$ cat src/rtl/core_pkg.sv
// core_pkg: decoded operation encodings shared by the execute-stage units.
package core_pkg;

   // CSR/system operation presented to the CSR unit; OpNone (and any other
   // unlisted encoding) means no CSR/system operation this cycle.
   typedef enum logic [2:0] {
      OpNone   = 3'd0,
      OpCSRRW  = 3'd1,
      OpCSRRS  = 3'd2,
      OpCSRRC  = 3'd3,
      OpEcall  = 3'd4,
      OpEbreak = 3'd5,
      OpMret   = 3'd6
   } csr_op_e;

endpackage

$ cat src/rtl/csr_pkg.sv
// csr_pkg: machine-mode CSR addresses, trap cause codes, mstatus bit positions
// and the mtvec MODE encoding used by csr_unit.
package csr_pkg;

   typedef enum logic [11:0] {
      CsrMstatus   = 12'h300,
      CsrMisa      = 12'h301,
      CsrMie       = 12'h304,
      CsrMtvec     = 12'h305,
      CsrMscratch  = 12'h340,
      CsrMepc      = 12'h341,
      CsrMcause    = 12'h342,
      CsrMtval     = 12'h343,
      CsrMip       = 12'h344,
      CsrMcycle    = 12'hB00,
      CsrMinstret  = 12'hB02,
      CsrMcycleh   = 12'hB80,
      CsrMinstreth = 12'hB82,
      CsrMhartid   = 12'hF14
   } csr_addr_e;

   typedef enum logic [3:0] {
      ExcIllegalInstr = 4'd2,
      ExcBreakpoint   = 4'd3,
      ExcEcallM       = 4'd11
   } exc_code_e;

   // Interrupt codes double as the bit positions in mie/mip.
   typedef enum logic [3:0] {
      IrqMsi = 4'd3,
      IrqMti = 4'd7,
      IrqMei = 4'd11
   } irq_code_e;

   localparam int unsigned MstatusMieBit  = 3;
   localparam int unsigned MstatusMpieBit = 7;
   localparam int unsigned MstatusMppLo   = 11;
   localparam int unsigned MstatusMppHi   = 12;

   typedef enum logic [1:0] {
      MtvecDirect   = 2'b00,
      MtvecVectored = 2'b01
   } mtvec_mode_e;

   // Legal MODE for a requested value: bit 1 is tied low, and vectored mode
   // only exists when the instance enables it.
   function automatic mtvec_mode_e mtvec_mode_legal(input logic [1:0] mode, input bit vectored_en);
      return (vectored_en && mode[0]) ? MtvecVectored : MtvecDirect;
   endfunction

endpackage

$ cat src/rtl/csr_counter64.sv
// csr_counter64: 64-bit free-running counter with CSR write access. With a
// 32-bit datapath the low and high halves are written separately; a write to
// either half overrides the increment for that cycle and the other half holds.
module csr_counter64 #(
   parameter int unsigned Xlen = 32
) (
   input  logic            clk_i,
   input  logic            rst_ni,
   input  logic            inc_i,
   input  logic            wr_lo_i,
   input  logic            wr_hi_i,
   input  logic [Xlen-1:0] wdata_i,
   output logic [63:0]     value_o
);

   logic [63:0] count_reg;

   assign value_o = count_reg;

   generate
      if (Xlen == 32) begin : g_split
         // Half-word writes win over the increment; the counter wraps naturally.
         always_ff @(posedge clk_i or negedge rst_ni) begin
            if (!rst_ni) begin
               count_reg <= '0;
            end else if (wr_lo_i || wr_hi_i) begin
               if (wr_lo_i) count_reg[31:0]  <= wdata_i[31:0];
               if (wr_hi_i) count_reg[63:32] <= wdata_i[31:0];
            end else if (inc_i) begin
               count_reg <= count_reg + 64'd1;
            end
         end
      end else begin : g_full
         logic hi_write_unused;
         assign hi_write_unused = wr_hi_i;

         // Full-width write wins over the increment; the counter wraps naturally.
         always_ff @(posedge clk_i or negedge rst_ni) begin
            if (!rst_ni) begin
               count_reg <= '0;
            end else if (wr_lo_i) begin
               count_reg <= 64'(wdata_i);
            end else if (inc_i) begin
               count_reg <= count_reg + 64'd1;
            end
         end
      end
   endgenerate

endmodule

$ cat src/rtl/csr_unit.sv
// csr_unit: machine-mode CSR file and trap controller for the single-hart core.
// Accepts one CSR/system op per valid cycle, returns the old CSR value and a
// same-cycle trap/mret redirect. Define CSR_COUNTERS_EN to add the 64-bit
// mcycle/minstret counters (plus the high halves on a 32-bit datapath).
module csr_unit
   import core_pkg::*;
   import csr_pkg::*;
#(
   parameter int unsigned     Xlen       = 32,
   parameter logic [Xlen-1:0] MHartId    = '0,
   parameter logic [Xlen-1:0] MtvecReset = '0,
   parameter bit              VectoredEn = 1'b1
) (
   input  logic            clk_i,
   input  logic            rst_ni,
   input  logic            valid_i,
   input  csr_op_e         csr_op_i,
   input  logic [Xlen-1:0] rs1_data_i,
   input  logic [11:0]     csr_addr_i,
   output logic [Xlen-1:0] rd_data_o,
   input  logic [Xlen-1:0] pc_i,
   input  logic            retire_i,
   input  logic            irq_sw_i,
   input  logic            irq_timer_i,
   input  logic            irq_ext_i,
   output logic            raise_trap_o,
   output logic [Xlen-1:0] trap_vector_o
);

   localparam logic [Xlen-1:0] IrqMask   = Xlen'(12'h888);
   localparam logic [Xlen-1:0] MisaValue = (Xlen'((Xlen == 64) ? 2 : 1) << (Xlen - 2)) | Xlen'(32'h100);
   localparam logic [Xlen-1:0] MtvecResetLegal =
      {MtvecReset[Xlen-1:2], mtvec_mode_legal(MtvecReset[1:0], VectoredEn)};

   logic            mstatus_mie_reg, mstatus_mpie_reg;
   logic [Xlen-1:0] mie_reg, mip_reg, mtvec_reg, mscratch_reg, mepc_reg, mcause_reg, mtval_reg;

   logic [Xlen-1:0] mstatus_val, csr_rdata, csr_wdata, irq_active, vector_base;
   logic            csr_access, csr_writes, illegal_access, csr_we;
   logic            irq_pending, take_irq, take_exc, take_trap, take_mret;
   logic [3:0]      irq_code, exc_code, trap_code;

`ifdef CSR_COUNTERS_EN
   logic [63:0] mcycle_val, minstret_val;
   logic        mcycle_lo_we, mcycle_hi_we, minstret_lo_we, minstret_hi_we;

   assign mcycle_lo_we   = csr_we && (csr_addr_i == CsrMcycle);
   assign mcycle_hi_we   = csr_we && (Xlen == 32) && (csr_addr_i == CsrMcycleh);
   assign minstret_lo_we = csr_we && (csr_addr_i == CsrMinstret);
   assign minstret_hi_we = csr_we && (Xlen == 32) && (csr_addr_i == CsrMinstreth);

   csr_counter64 #(.Xlen(Xlen)) u_mcycle (
      .clk_i   (clk_i),
      .rst_ni  (rst_ni),
      .inc_i   (1'b1),
      .wr_lo_i (mcycle_lo_we),
      .wr_hi_i (mcycle_hi_we),
      .wdata_i (csr_wdata),
      .value_o (mcycle_val)
   );

   csr_counter64 #(.Xlen(Xlen)) u_minstret (
      .clk_i   (clk_i),
      .rst_ni  (rst_ni),
      .inc_i   (retire_i),
      .wr_lo_i (minstret_lo_we),
      .wr_hi_i (minstret_hi_we),
      .wdata_i (csr_wdata),
      .value_o (minstret_val)
   );
`else
   logic retire_unused;
   assign retire_unused = retire_i;
`endif

   // mstatus view: MPP is hardwired to machine mode, only MIE/MPIE are stored.
   always_comb begin
      mstatus_val = '0;
      mstatus_val[MstatusMppHi:MstatusMppLo] = 2'b11;
      mstatus_val[MstatusMpieBit] = mstatus_mpie_reg;
      mstatus_val[MstatusMieBit]  = mstatus_mie_reg;
   end

   // Read mux: old value of the addressed CSR, zero for unimplemented addresses.
   always_comb begin
      csr_rdata = '0;
      case (csr_addr_i)
         CsrMhartid:   csr_rdata = MHartId;
         CsrMstatus:   csr_rdata = mstatus_val;
         CsrMisa:      csr_rdata = MisaValue;
         CsrMie:       csr_rdata = mie_reg;
         CsrMtvec:     csr_rdata = mtvec_reg;
         CsrMscratch:  csr_rdata = mscratch_reg;
         CsrMepc:      csr_rdata = mepc_reg;
         CsrMcause:    csr_rdata = mcause_reg;
         CsrMtval:     csr_rdata = mtval_reg;
         CsrMip:       csr_rdata = mip_reg;
`ifdef CSR_COUNTERS_EN
         CsrMcycle:    csr_rdata = mcycle_val[Xlen-1:0];
         CsrMinstret:  csr_rdata = minstret_val[Xlen-1:0];
         CsrMcycleh:   if (Xlen == 32) csr_rdata = Xlen'(mcycle_val >> 32);
         CsrMinstreth: if (Xlen == 32) csr_rdata = Xlen'(minstret_val >> 32);
`endif
         default:      csr_rdata = '0;
      endcase
   end

   assign rd_data_o = csr_rdata;

   // New CSR value for read-modify-write ops, before per-register WARL masking.
   always_comb begin
      csr_wdata = csr_rdata;
      case (csr_op_i)
         OpCSRRW: csr_wdata = rs1_data_i;
         OpCSRRS: csr_wdata = csr_rdata | rs1_data_i;
         OpCSRRC: csr_wdata = csr_rdata & ~rs1_data_i;
         default: csr_wdata = csr_rdata;
      endcase
   end

   // RS/RC with a zero operand are pure reads, so they may target read-only space.
   assign csr_access     = valid_i && (csr_op_i == OpCSRRW || csr_op_i == OpCSRRS || csr_op_i == OpCSRRC);
   assign csr_writes     = (csr_op_i == OpCSRRW) || (rs1_data_i != '0);
   assign illegal_access = csr_access && csr_writes && (csr_addr_i[11:10] == 2'b11);

   // Uses the registered MIE, so an instruction enabling MIE is never itself interrupted.
   assign irq_active  = mie_reg & mip_reg;
   assign irq_pending = mstatus_mie_reg && (|irq_active);

   // Interrupt priority: external, then software, then timer.
   always_comb begin
      irq_code = IrqMti;
      if (irq_active[IrqMei])      irq_code = IrqMei;
      else if (irq_active[IrqMsi]) irq_code = IrqMsi;
   end

   // Exception priority among synchronous causes: illegal CSR, ecall, ebreak.
   always_comb begin
      exc_code = ExcBreakpoint;
      if (illegal_access)             exc_code = ExcIllegalInstr;
      else if (csr_op_i == OpEcall)   exc_code = ExcEcallM;
   end

   assign take_irq  = valid_i && irq_pending;
   assign take_exc  = valid_i && !irq_pending &&
                      (illegal_access || csr_op_i == OpEcall || csr_op_i == OpEbreak);
   assign take_trap = take_irq || take_exc;
   assign take_mret = valid_i && !irq_pending && (csr_op_i == OpMret);
   assign trap_code = take_irq ? irq_code : exc_code;
   assign csr_we    = csr_access && csr_writes && !take_trap;

   assign raise_trap_o = take_trap || take_mret;
   assign vector_base  = {mtvec_reg[Xlen-1:2], 2'b00};

   // Redirect target: mepc for mret, BASE+4*code for vectored interrupts, else BASE.
   always_comb begin
      trap_vector_o = vector_base;
      if (take_mret) begin
         trap_vector_o = mepc_reg;
      end else if (take_irq && (mtvec_reg[1:0] == MtvecVectored)) begin
         trap_vector_o = vector_base + Xlen'({trap_code, 2'b00});
      end
   end

   // Interrupt lines are sampled every cycle regardless of valid_i.
   always_ff @(posedge clk_i or negedge rst_ni) begin
      if (!rst_ni) mip_reg <= '0;
      else         mip_reg <= Xlen'({irq_ext_i, 3'b000, irq_timer_i, 3'b000, irq_sw_i, 3'b000});
   end

   // mstatus: trap entry stacks MIE, mret unstacks it, otherwise CSR writes.
   always_ff @(posedge clk_i or negedge rst_ni) begin
      if (!rst_ni) begin
         mstatus_mie_reg  <= 1'b0;
         mstatus_mpie_reg <= 1'b0;
      end else if (take_trap) begin
         mstatus_mpie_reg <= mstatus_mie_reg;
         mstatus_mie_reg  <= 1'b0;
      end else if (take_mret) begin
         mstatus_mie_reg  <= mstatus_mpie_reg;
         mstatus_mpie_reg <= 1'b1;
      end else if (csr_we && (csr_addr_i == CsrMstatus)) begin
         mstatus_mie_reg  <= csr_wdata[MstatusMieBit];
         mstatus_mpie_reg <= csr_wdata[MstatusMpieBit];
      end
   end

   // Remaining CSRs: trap entry records mepc/mcause/mtval, else CSR writes apply.
   always_ff @(posedge clk_i or negedge rst_ni) begin
      if (!rst_ni) begin
         mie_reg      <= '0;
         mtvec_reg    <= MtvecResetLegal;
         mscratch_reg <= '0;
         mepc_reg     <= '0;
         mcause_reg   <= '0;
         mtval_reg    <= '0;
      end else if (take_trap) begin
         mepc_reg   <= {pc_i[Xlen-1:1], 1'b0};
         mcause_reg <= {take_irq, {(Xlen-5){1'b0}}, trap_code};
         mtval_reg  <= '0;
      end else if (csr_we) begin
         case (csr_addr_i)
            CsrMie:      mie_reg      <= csr_wdata & IrqMask;
            CsrMtvec:    mtvec_reg    <= {csr_wdata[Xlen-1:2], mtvec_mode_legal(csr_wdata[1:0], VectoredEn)};
            CsrMscratch: mscratch_reg <= csr_wdata;
            CsrMepc:     mepc_reg     <= {csr_wdata[Xlen-1:1], 1'b0};
            CsrMcause:   mcause_reg   <= csr_wdata;
            CsrMtval:    mtval_reg    <= csr_wdata;
            default:     ;
         endcase
      end
   end

endmodule

$ cat config.mk
export PLATFORM = asap7
export DESIGN_NAME = csr_unit
export DESIGN_NICKNAME = d
export VERILOG_FILES = /design/src/rtl/core_pkg.sv /design/src/rtl/csr_pkg.sv /design/src/rtl/csr_counter64.sv /design/src/rtl/csr_unit.sv
export SDC_FILE = /design/constraint.sdc
export NUM_CORES = 1
export LEC_CHECK = 0
export BUFFER_PORTS_ARGS = -buffer_cell BUFx2_ASAP7_75t_R
export CORE_ASPECT_RATIO = 1.5
export CORE_UTILIZATION = 40
export CORNER = TC
export DETAILED_ROUTE_END_ITERATION = 7
export GPL_TIMING_DRIVEN = 0
export MAX_ROUTING_LAYER = M5
export PLACE_DENSITY_LB_ADDON = 0.05
export RECOVER_POWER = 100
export SKIP_CTS_REPAIR_TIMING = 1
export SLEW_MARGIN = 0
export SYNTH_ARGS = -nofsm -noshare
export SYNTH_HDL_FRONTEND = slang
export SYNTH_HIERARCHICAL = 1
export SYNTH_MINIMUM_KEEP_SIZE = 0
export SYNTH_SLANG_ARGS = --single-unit
$ cat constraint.sdc
# times in ps, capacitances in fF
create_clock -name clk_i -period 439 [get_ports clk_i]
set_input_delay 21.95 -clock clk_i [delete_from_list [all_inputs] [get_ports clk_i]]
set_output_delay 21.95 -clock clk_i [all_outputs]
set_load 2 [all_outputs]
# Word-level counts from Yosys, hierarchy flattened
# Cells that the tools add are included.
[op_classes]
n_addsub = 1
n_eq_ne = 17
mux = 25
n_bitwise = 5
reduce_logical = 33
[ops]
columns = ["cell", "count"]
rows = [
  ["2-to-1 mux 32 bit", 11],
  ["one-hot mux 32 bit (9 select lines)", 1],
  ["== test 12 x 10 -> 1 bit, second input constant", 9],
  ["one-hot mux 32 bit (3 select lines)", 1],
  ["adder 32 x 6 -> 32 bit", 1],
  ["AND 32 bit", 1],
  ["NOT 32 bit", 1],
  ["OR 32 bit", 1],
  ["nonzero test 32 bit", 1],
  ["OR reduction 32 bit", 1],
  ["2-to-1 mux 4 bit", 4],
  ["AND 12 bit", 1],
  ["logical AND 1 bit", 11],
  ["== test 3 bit, second input constant", 3],
  ["AND reduction 3 bit", 3],
  ["nonzero test 2 bit", 4],
  ["logical OR 1 bit", 7],
  ["2-to-1 mux 1 bit", 7],
  ["== test 3 x 2 -> 1 bit, second input constant", 2],
  ["AND reduction 2 bit", 3],
  ["== test 3 x 1 -> 1 bit, second input constant", 1],
  ["2-to-1 mux 3 bit", 1],
  ["nonzero test 3 bit", 1],
  ["== test 2 x 1 -> 1 bit, second input constant", 1],
  ["3 further kinds", 4],
]
[totals]
ff_bits = 168
input_bits = 86
out_inout_bits = 65
word_cells = 90

# Longest topological paths before layout
# Gate-level depths: netlist (run 1).
[logic_depth]
depth_word = 16
depth_mapped = 10
depth_no_buf = 7

# Worst setup path before layout (run 1)
# Ideal clock, no wire load.
[synth_path]
path_kind = "flip-flop to output port"
from = "register mtvec_reg[11]"
to = "output trap_vector_o[29]"
arrival_ps = 385.6
required_ps = 417.0
setup_slack_ps = 31.5
path_stages_with_launch = 8
cell_sequence = "DFFASRHQNx1 -> OR5x1 -> OR4x2 -> OR4x1 -> BUFx6f -> OR5x1 -> OR4x1 -> OA211x2"
[synth_between]
elab_chain_len = 3
[synth_lines]
columns = ["element", "line", "source"]
rows = [
  ["start: declaration", "csr_unit.sv:36", "logic [Xlen-1:0] mie_reg, mip_reg, mtvec_reg, mscratch_reg, mepc_reg, mcause_reg, mtval_reg;"],
  ["start signal: assignment", "csr_unit.sv:192", "mtvec_reg <= MtvecResetLegal;"],
  ["start signal: assignment", "csr_unit.sv:204", "CsrMtvec: mtvec_reg <= {csr_wdata[Xlen-1:2], mtvec_mode_legal(csr_wdata[1:0], VectoredEn)};"],
  ["adder 32 x 6 -> 32 bit", "csr_unit.sv:161", "trap_vector_o = vector_base + Xlen'({trap_code, 2'b00});"],
  ["2-to-1 mux 32 bit", "csr_unit.sv:160", "end else if (take_irq && (mtvec_reg[1:0] == MtvecVectored)) begin"],
  ["2-to-1 mux 32 bit", "csr_unit.sv:158", "if (take_mret) begin"],
  ["end: declaration", "csr_unit.sv:27", "output logic [Xlen-1:0] trap_vector_o"],
]
# Every way passes these cells.

# Final worst setup path (run 1)
[layout_path]
from = "register mie_reg[7]"
to = "output trap_vector_o[23]"
[layout_between]
elab_chain_len = 8
elab_cells_between_ends = 12
classes_between = "add/sub (1); mux (3); bitwise (1); reduce/logical (7)"
[layout_lines]
columns = ["element", "line", "source"]
rows = [
  ["start: declaration", "csr_unit.sv:36", ""],
  ["start signal: assignment", "csr_unit.sv:203", "CsrMie: mie_reg <= csr_wdata & IrqMask;"],
  ["AND 12 bit (*)", "csr_unit.sv:127", "assign irq_active = mie_reg & mip_reg;"],
  ["OR reduction 32 bit (*)", "csr_unit.sv:128", "assign irq_pending = mstatus_mie_reg && (|irq_active);"],
  ["logical AND 1 bit (*)", "csr_unit.sv:128", ""],
  ["logical AND 1 bit", "csr_unit.sv:144", "assign take_irq = valid_i && irq_pending;"],
  ["2-to-1 mux 4 bit", "csr_unit.sv:149", "assign trap_code = take_irq ? irq_code : exc_code;"],
  ["adder 32 x 6 -> 32 bit", "csr_unit.sv:161", ""],
  ["2-to-1 mux 32 bit", "csr_unit.sv:160", ""],
  ["2-to-1 mux 32 bit (*)", "csr_unit.sv:158", ""],
]
# Mark *: on every way between the ends. The rest lies on a longest branch, timed or not.

==> impl_metrics.toml, run 1 <==
[place]
dp_cells = 1740
port_buffers = 146
finalWeightedCongestion = 0.677
dpl_cell_area_sq_um = 196
post-dp-hpwl_um = 5020

[clock_network]
h-tree-depth = 4
clk_latency_ps = 82
root_buffer = "BUFx8"
numCtsBuffers = 17
cts.path.max_buffers = 2
cts_tree = "built"
clk_pin_slew_ps = 13
cts_sinks = 166

[yosys]
seq_area_frac_synth_pct = 36.7
async_reset_ff_share_pct = 100
netlist-cell-type-count = 44
netlist_area_sq_um = 172
synth.largest_area_cell = "DFFASRHQNx1"
synth_seq_cells = 166
synthTopCellsByArea = "DFFASRHQNx1, NAND2x1, OR3x1"
avgSynthCellArea_sq_um = 0.138
ys_warn_count = 32
netlist_instances = 1241
ys.flop_type = "DFFASRHQNx1"
synth_top_cell_area_share_pct = 36.7

[final_layout]
layout_common_cells = "BUFx2, NAND2x1, DFFASRHQNx1, TIEHIx1, OR3x1"
stdcell_area_sq_um = 214
area_growth_syn_to_layout_pct = 24.5
final_nets = 1783
fin_cells = 1896
final_core_util_pct = 50.5
final_common_cell = "BUFx2"
final.fill_count = 2350
antennaDiodeCount = 0
drive_gt1_share_pct = 42.3

[pwr]
powerDensity_nw_per_um2 = 5640
pwr-share-clk_pct = 43.8
p_int_uw = 817
peakVddDrop_uv = 3330
total_power_uw = 1210
comb_power_share_pct = 22.4
power_leakage_uw = 0.196
p_seq_share_pct = 33.8
power_switching_uw = 389
p_sw_share_pct = 32.2

[critical_path]
worstReg2RegEnd = "mepc_reg[4]$_DFFE_PN0P_"
worstSetupPathType = "flop to primary output"
cp-start-kind = "flop"
r2r_slack_ps = 14
rr_startpoint = "mie_reg[7]$_DFFE_PN0P_"
critPathArrivalTime_ps = 482
rr_worst_depth = 9
timing.critical_path.from = "mie_reg[7]$_DFFE_PN0P_"
cp_max_fo = 7
cp.required_ps = 417
cp-end-kind = "primary output"

[timing]
fin_crit_sh_pct = 115
rsz0062_at_grt = "yes"
hold_viol = 0
tightestPinTransition_ps = 299
setup_violations = 29
relSlewSlack_pct = 6.68
fin_tns_setup_ps = -1501
fin_crit_ps = 504
skew_ps = 7.14
drv_slew = 0
setup_slack_ps = -65.4
max_freq_ghz = 1.98

[floorplanning]
core_area_sq_um = 423
die_x_um = 18.9
start_util_pct = 40.6
fp-row-count = 93
die-area_sq_um = 518
die_h_um = 27.4
io_pins = 151

[outcome]
status = "finished, violations left"
violations = "negative setup slack"

[route]
wl_per_cell_um = 3.43
drt-initial-drc-count = 481
via_count = 15900
wl_um = 6500
dr.pass1.iters = 4
drc_errors = 0
avgViaCountPerCell = 8.39
drtAntennaViolNets = 0

[grt]
gr-total-overflow = 0
grt_pass1_vias = 13300
grt_pass1_wl_um = 8950
grt_max_degree = 58
track_usage_pct = 19.1

[worst_hold_path]
min-delay-start = "pc_i[13]"
min_to = "mepc_reg[13]$_DFFE_PN0P_"
hold_path.class = "primary input to flop"
holdPathStages = 4

[job]
drv_cap = 0
==> power by group through the flow <==
stage | registers [uW] | clock network (uW) | logic, uW
global route | 409 | 545 | 280
detailed placement | 414 | 0 | 241
floorplan | 401 | 0 | 168
global placement | 417 | 0 | 237
finish | 408 | 528 | 270
CTS | 407 | 528 | 241
==> critical path, cell delays in order, from the launching register on <==
cell and delay [ps]:
DFFASRHQNx1 74, OA222x2 47, OR4x1 53, AND2x4 30, XNOR2x2 27, OA31x2 36
BUFx6f 27, OR5x1 45, OA211x2 37, BUFx3 21
==> per-layer routing <==
metal	global-route usage, %	wire length, um
M7	-	0
M6	-	0
M5	4.14	228
M4	2.39	544
M3	33.2	3530
M2	30.9	2200
==> logic make-up (layout without fill, tap and decap cells) <==
group                    after synthesis  in the layout  synth area share (%)
AND/OR/NAND/NOR                      496            496                  27.7
AO/OA/AOI/OAI                        363            363                  27.1
buffers and inverters                202            506                  7.40
flip-flops                           166            166                  36.7
XOR/XNOR                              10             10                 0.934
adder cells (fa/ha/maj)                2              2                 0.153
other                                  2            167                0.0510
==> final cells by class <==
class	instances	area, sq um	share of cell area, %
plain buffers	123	9.96	4.66
clock buffers	24	6.52	3.05
clock inverters	8	0.919	0.430
inverters	79	3.47	1.62
multi-input cells	871	96.1	44.9
flip-flops and latches	166	62.9	29.4
well taps	186	5.42	2.54
tie cells	167	7.30	3.42
repair buffers	272	21.2	9.90
==> how the worst max path moves through the flow <==
stage                              to  slack (ps)  depth (start not counted)
floorplan           trap_vector_o[29]          31                          7
global placement    trap_vector_o[29]         -11                          8
detailed placement  trap_vector_o[29]         -13                          8
CTS                 trap_vector_o[29]        -105                          8
global route        trap_vector_o[23]         -77                         10
finish              trap_vector_o[23]         -65                          9
==> cell usage after synthesis, types with 5 or more instances <==
library cell and n:
AND2x2 13, AND3x1 20, AND4x1 7, AND5x1 17, AO21x1 29, AO221x1 18, AO222x2 40, AO31x2 12
AOI21x1 22, BUFx2 110, BUFx3 11, DFFASRHQNx1 166, INVx1 79, NAND2x1 172, NAND3x1 18, NOR2x1 12
NOR3x1 5, OA211x2 85, OA21x2 77, OA222x2 5, OA22x2 15, OA33x2 5, OAI21x1 34, OAI22x1 5
OR2x2 16, OR3x1 115, OR4x1 81, OR5x1 15, XNOR2x2 10
==> per-stage QoR <==
step / setup WS (ps) / hold WS (ps)
floorplan: 31.5 / 0.787
global placement: -11.2 / 27.4
detailed placement: -13.1 / 27.4
CTS: -105 / -62.8
global route: -76.7 / 0.787
finish: -65.4 / 4.02
Note: power is estimated with default switching activity, not from simulation.
==> inputs of run 2 (changes only) <==
- clock period: 439 -> 470 ps (I/O delays scaled with it)
==> impl_metrics.toml, run 2 (same netlist as run 1, synthesis figures left out) <==
[outcome]
status = "finished, violations left"
violations = "negative setup slack"

[critical_path]
worstReg2RegEnd = "mepc_reg[6]$_DFFE_PN0P_"
cp_max_fo = 7
cp-start-kind = "flop"
cp-end-kind = "primary output"
r2r_slack_ps = 45
worstSetupPathType = "flop to primary output"
critPathArrivalTime_ps = 487
cp.required_ps = 447
rr_startpoint = "mie_reg[7]$_DFFE_PN0P_"
rr_worst_depth = 9

[job]
drv_cap = 0

[timing]
drv_slew = 0
setup_violations = 26
fin_crit_sh_pct = 109
hold_viol = 0
max_freq_ghz = 1.96
tightestPinTransition_ps = 301
skew_ps = 7.39
relSlewSlack_pct = 6.01
setup_slack_ps = -40.0
rsz0062_at_grt = "yes"
fin_crit_ps = 510

[pwr]
peakVddDrop_uv = 3110
power_switching_uw = 362
powerDensity_nw_per_um2 = 5270
pwr-share-clk_pct = 43.9
p_seq_share_pct = 33.9
total_power_uw = 1120
p_int_uw = 761
p_sw_share_pct = 32.2
comb_power_share_pct = 22.2
power_leakage_uw = 0.195

[worst_hold_path]
min-delay-start = "pc_i[12]"
hold_path.class = "primary input to flop"
holdPathStages = 4
min_to = "mepc_reg[12]$_DFFE_PN0P_"

[clock_network]
cts_sinks = 166
numCtsBuffers = 17
cts_tree = "built"
clk_pin_slew_ps = 14
clk_latency_ps = 83
h-tree-depth = 4
root_buffer = "BUFx8"
cts.path.max_buffers = 2

[floorplanning]
fp-row-count = 93
start_util_pct = 40.6
die_x_um = 18.9
die_h_um = 27.4
die-area_sq_um = 518
io_pins = 151
core_area_sq_um = 423

[grt]
grt_pass1_wl_um = 8950
grt_max_degree = 58
grt_pass1_vias = 13300
track_usage_pct = 19.1
gr-total-overflow = 0

[route]
route.m3.wl_um = 3530
avgViaCountPerCell = 8.38
routedLengthm2_um = 2210
m4_length_um = 530
drc_errors = 0
dr.pass1.iters = 5
wl_per_cell_um = 3.44
drt-initial-drc-count = 487
wl_um = 6500
drtAntennaViolNets = 0
via_count = 15800

[place]
port_buffers = 146
finalWeightedCongestion = 0.677
dpl_cell_area_sq_um = 196
post-dp-hpwl_um = 5020
dp_cells = 1740

[final_layout]
drive_gt1_share_pct = 42.0
final_nets = 1776
fin_cells = 1889
antennaDiodeCount = 0
final_common_cell = "BUFx2"
seqCellArea_sq_um = 62.9
layout_common_cells = "BUFx2, NAND2x1, DFFASRHQNx1, TIEHIx1, OR3x1"
multi_input_area_sq_um = 96.1
final.fill_count = 2346
stdcell_area_sq_um = 213
area_growth_syn_to_layout_pct = 24.2
final_core_util_pct = 50.4
==> run 2: cell count changes in the layout (fill, tap and decap cells not counted), sizes merged <==
cell / change
BUF: -7
==> run 2: power groups by stage <==
stage                     Combinational (uW)  Clock (uW)  Sequential, uW
final                                    250         493             380
after global routing                     259         509             382
after CTS                                225         494             380
after detailed placement                 225           0             387
after global placement                   221           0             389
after floorplan                          157           0             375
==> run 2: how the worst max path moves through the flow <==
stage                   endpoint  cells after the start  slack, ps                       from
4_1_cts        trap_vector_o[29]                      8        -76   mtvec_reg[7]$_DFFE_PN0P_
3_5_place_dp   trap_vector_o[29]                      8         16   mtvec_reg[7]$_DFFE_PN0P_
6_report       trap_vector_o[23]                     10        -40     mie_reg[7]$_DFFE_PN0P_
3_3_place_gp   trap_vector_o[29]                      8         18   mtvec_reg[7]$_DFFE_PN0P_
5_1_grt        trap_vector_o[23]                     10        -47    mie_reg[11]$_DFFE_PN0P_
2_1_floorplan  trap_vector_o[29]                      7         61  mtvec_reg[11]$_DFFE_PN0P_
==> run 2: through the flow <==
stage / hold slack [ps] / setup TNS [ps] / worst slack [ps]
5_1_grt: 0.127 / -993 / -47.2
4_1_cts: -61.3 / -1558 / -76.0
3_3_place_gp: 29.0 / 0 / 18.2
3_5_place_dp: 29.0 / 0 / 16.3
6_report: 1.84 / -773 / -40.0
2_1_floorplan: 2.34 / 0 / 60.9
==> run 2: layout make-up <==
| type | instances | share of cell area [%] |
|---|---|---|
| timing repair buffer | 265 | 9.69 |
| sequential | 166 | 29.5 |
| tie | 167 | 3.43 |
| tap | 186 | 2.55 |
| buffer | 123 | 4.60 |
| clock inverter | 8 | 0.431 |
| clock buffer | 24 | 3.06 |
| inverter | 79 | 1.63 |
| multi-input combinational | 871 | 45.1 |
==> run 2: metal layers <==
metal	vias up	part of all wire, %	GRT usage [%]
M1	5386	-	-
M3	1152	54	33.2
M2	9144	34	30.9
M5	0	3.5	4.14
M7	-	0	-
M6	0	0	-
M4	139	8.2	2.39
==> run 2: worst max-delay path, cell delays in order, from the launching register on <==
cell	delay [ps]
DFFASRHQNx1	75
OA222x2	47
BUFx3	24
OR3x1	34
AO31x2	28
OA21x2	23
OA31x2	36
BUFx6f	27
OR5x1	45
OA211x2	37
BUFx3	21
==> inputs of run 3 (changes only) <==
--- a/constraint.sdc
+++ b/constraint.sdc
@@ -4,2 +4,2 @@
 set_output_delay 23.5 -clock clk_i [all_outputs]
-set_load 2 [all_outputs]
+set_load 10 [all_outputs]
==> impl_metrics.toml, run 3 (same netlist as run 1, synthesis figures left out) <==
[timing]
max_freq_ghz = 1.94
fin_tns_setup_ps = -847
drv_slew = 0
relSlewSlack_pct = 4.09
tightestPinTransition_ps = 307
setup_violations = 27
whs_ps = 2.25
hold_viol = 0
setup_slack_ps = -46.6
fin_crit_ps = 517
fin_crit_sh_pct = 110
rsz0062_at_grt = "yes"
skew_ps = 7.89

[route]
drc_errors = 0
drtAntennaViolNets = 0
route.m3.wl_um = 3530
dr.pass1.iters = 5
routedLengthm2_um = 2220
wl_um = 6550
m4_length_um = 551
via_count = 16000
drt-initial-drc-count = 493
wl_per_cell_um = 3.46
avgViaCountPerCell = 8.44

[clock_network]
clk_latency_ps = 82
root_buffer = "BUFx8"
cts_sinks = 166
h-tree-depth = 4
cts.path.max_buffers = 2
clk_pin_slew_ps = 16
numCtsBuffers = 17
cts_tree = "built"

[final_layout]
antennaDiodeCount = 0
stdcell_area_sq_um = 214
drive_gt1_share_pct = 42.1
layout_common_cells = "BUFx2, NAND2x1, DFFASRHQNx1, TIEHIx1, OR3x1"
final.fill_count = 2335
area_growth_syn_to_layout_pct = 24.9
final_nets = 1778
final_common_cell = "BUFx2"

[critical_path]
timing.critical_path.from = "mie_reg[11]$_DFFE_PN0P_"
cp-start-kind = "flop"
worstSetupPathType = "flop to primary output"
critPathArrivalTime_ps = 493
cp-end-kind = "primary output"
rr_startpoint = "mie_reg[7]$_DFFE_PN0P_"
rr_worst_depth = 10
r2r_slack_ps = 27
cp_max_fo = 5
cp.required_ps = 447

[grt]
grt_pass1_wl_um = 8950
grt_pass1_vias = 13300
gr-total-overflow = 0
track_usage_pct = 19.1
grt_max_degree = 58

[floorplanning]
fp-row-count = 93
core_area_sq_um = 423
start_util_pct = 40.6
io_pins = 151
die_h_um = 27.4
die_x_um = 18.9
die-area_sq_um = 518

[place]
finalWeightedCongestion = 0.677
post-dp-hpwl_um = 5020
dpl_worst_slack_ps = 1.42
dpl_cell_area_sq_um = 196
port_buffers = 146

[pwr]
powerDensity_nw_per_um2 = 5400
power_leakage_uw = 0.198
peakVddDrop_uv = 3110

[worst_hold_path]
holdPathStages = 4
min-delay-start = "pc_i[7]"
hold_path.class = "primary input to flop"

[job]
drv_cap = 0

[outcome]
violations = "negative setup slack"
status = "finished, violations left"
run 3: cell type report:
type	count	area, sq um	area share (%)
Tie cell	167	7.30	3.41
Inverter	79	3.47	1.62
Clock buffer	24	6.52	3.04
Clock inverter	8	0.919	0.428
Sequential cell	166	62.9	29.3
Tap cell	186	5.42	2.53
Multi-Input combinational cell	872	96.3	44.9
Timing Repair Buffer	266	21.9	10.2
Buffer	123	9.64	4.49
run 3: worst paths after layout:
check,to
worst max-delay path,trap_vector_o[29]
worst min-delay path,mepc_reg[7]$_DFFE_PN0P_
worst max register to register,mepc_reg[6]$_DFFE_PN0P_
worst min register to register,mscratch_reg[16]$_DFFE_PN0P_
max in group asynchronous,mepc_reg[3]$_DFFE_PN0P_
min in group asynchronous,mtval_reg[26]$_DFFE_PN0P_
run 3: where the power goes:
| group | internal, uW | leakage (uW) | switching (uW) | total [uW] |
|---|---|---|---|---|
| clock network | 298 | 0.0110 | 195 | 493 |
| logic | 118 | 0.158 | 166 | 285 |
| registers | 350 | 0.0291 | 30.2 | 380 |
| total | 767 | 0.198 | 392 | 1160 |
run 3: metal layers:
| layer | share of wire, % | global-route usage (%) | vias to the layer above |
|---|---|---|---|
| M4 | 8.4 | 2.39 | 146 |
| M2 | 34 | 30.9 | 9211 |
| M6 | 0 | - | 0 |
| M3 | 54 | 33.2 | 1206 |
| M5 | 3.8 | 4.14 | 0 |
| M1 | - | - | 5393 |
| M7 | 0 | - | - |
run 3: worst max-delay path, cell delays in order (launching register included):
cell and delay, ps:
DFFASRHQNx1 76, OAI22x1 24, OR5x1 45, BUFx6f 23
XNOR2x2 30, OR3x1 37, OA31x2 39, BUFx6f 28
OR4x1 36, OA211x2 41, BUFx6f 25
run 3: through the flow:
stage | total power [uW] | util [%] | instances
6_report | 1160 | 50.7 | 1891
2_1_floorplan | 560 | - | 1406
4_1_cts | 1130 | 48.0 | 1772
5_1_grt | 1180 | 50.7 | 1891
3_5_place_dp | 639 | 46.3 | 1740
3_3_place_gp | 638 | 46.1 | 1738
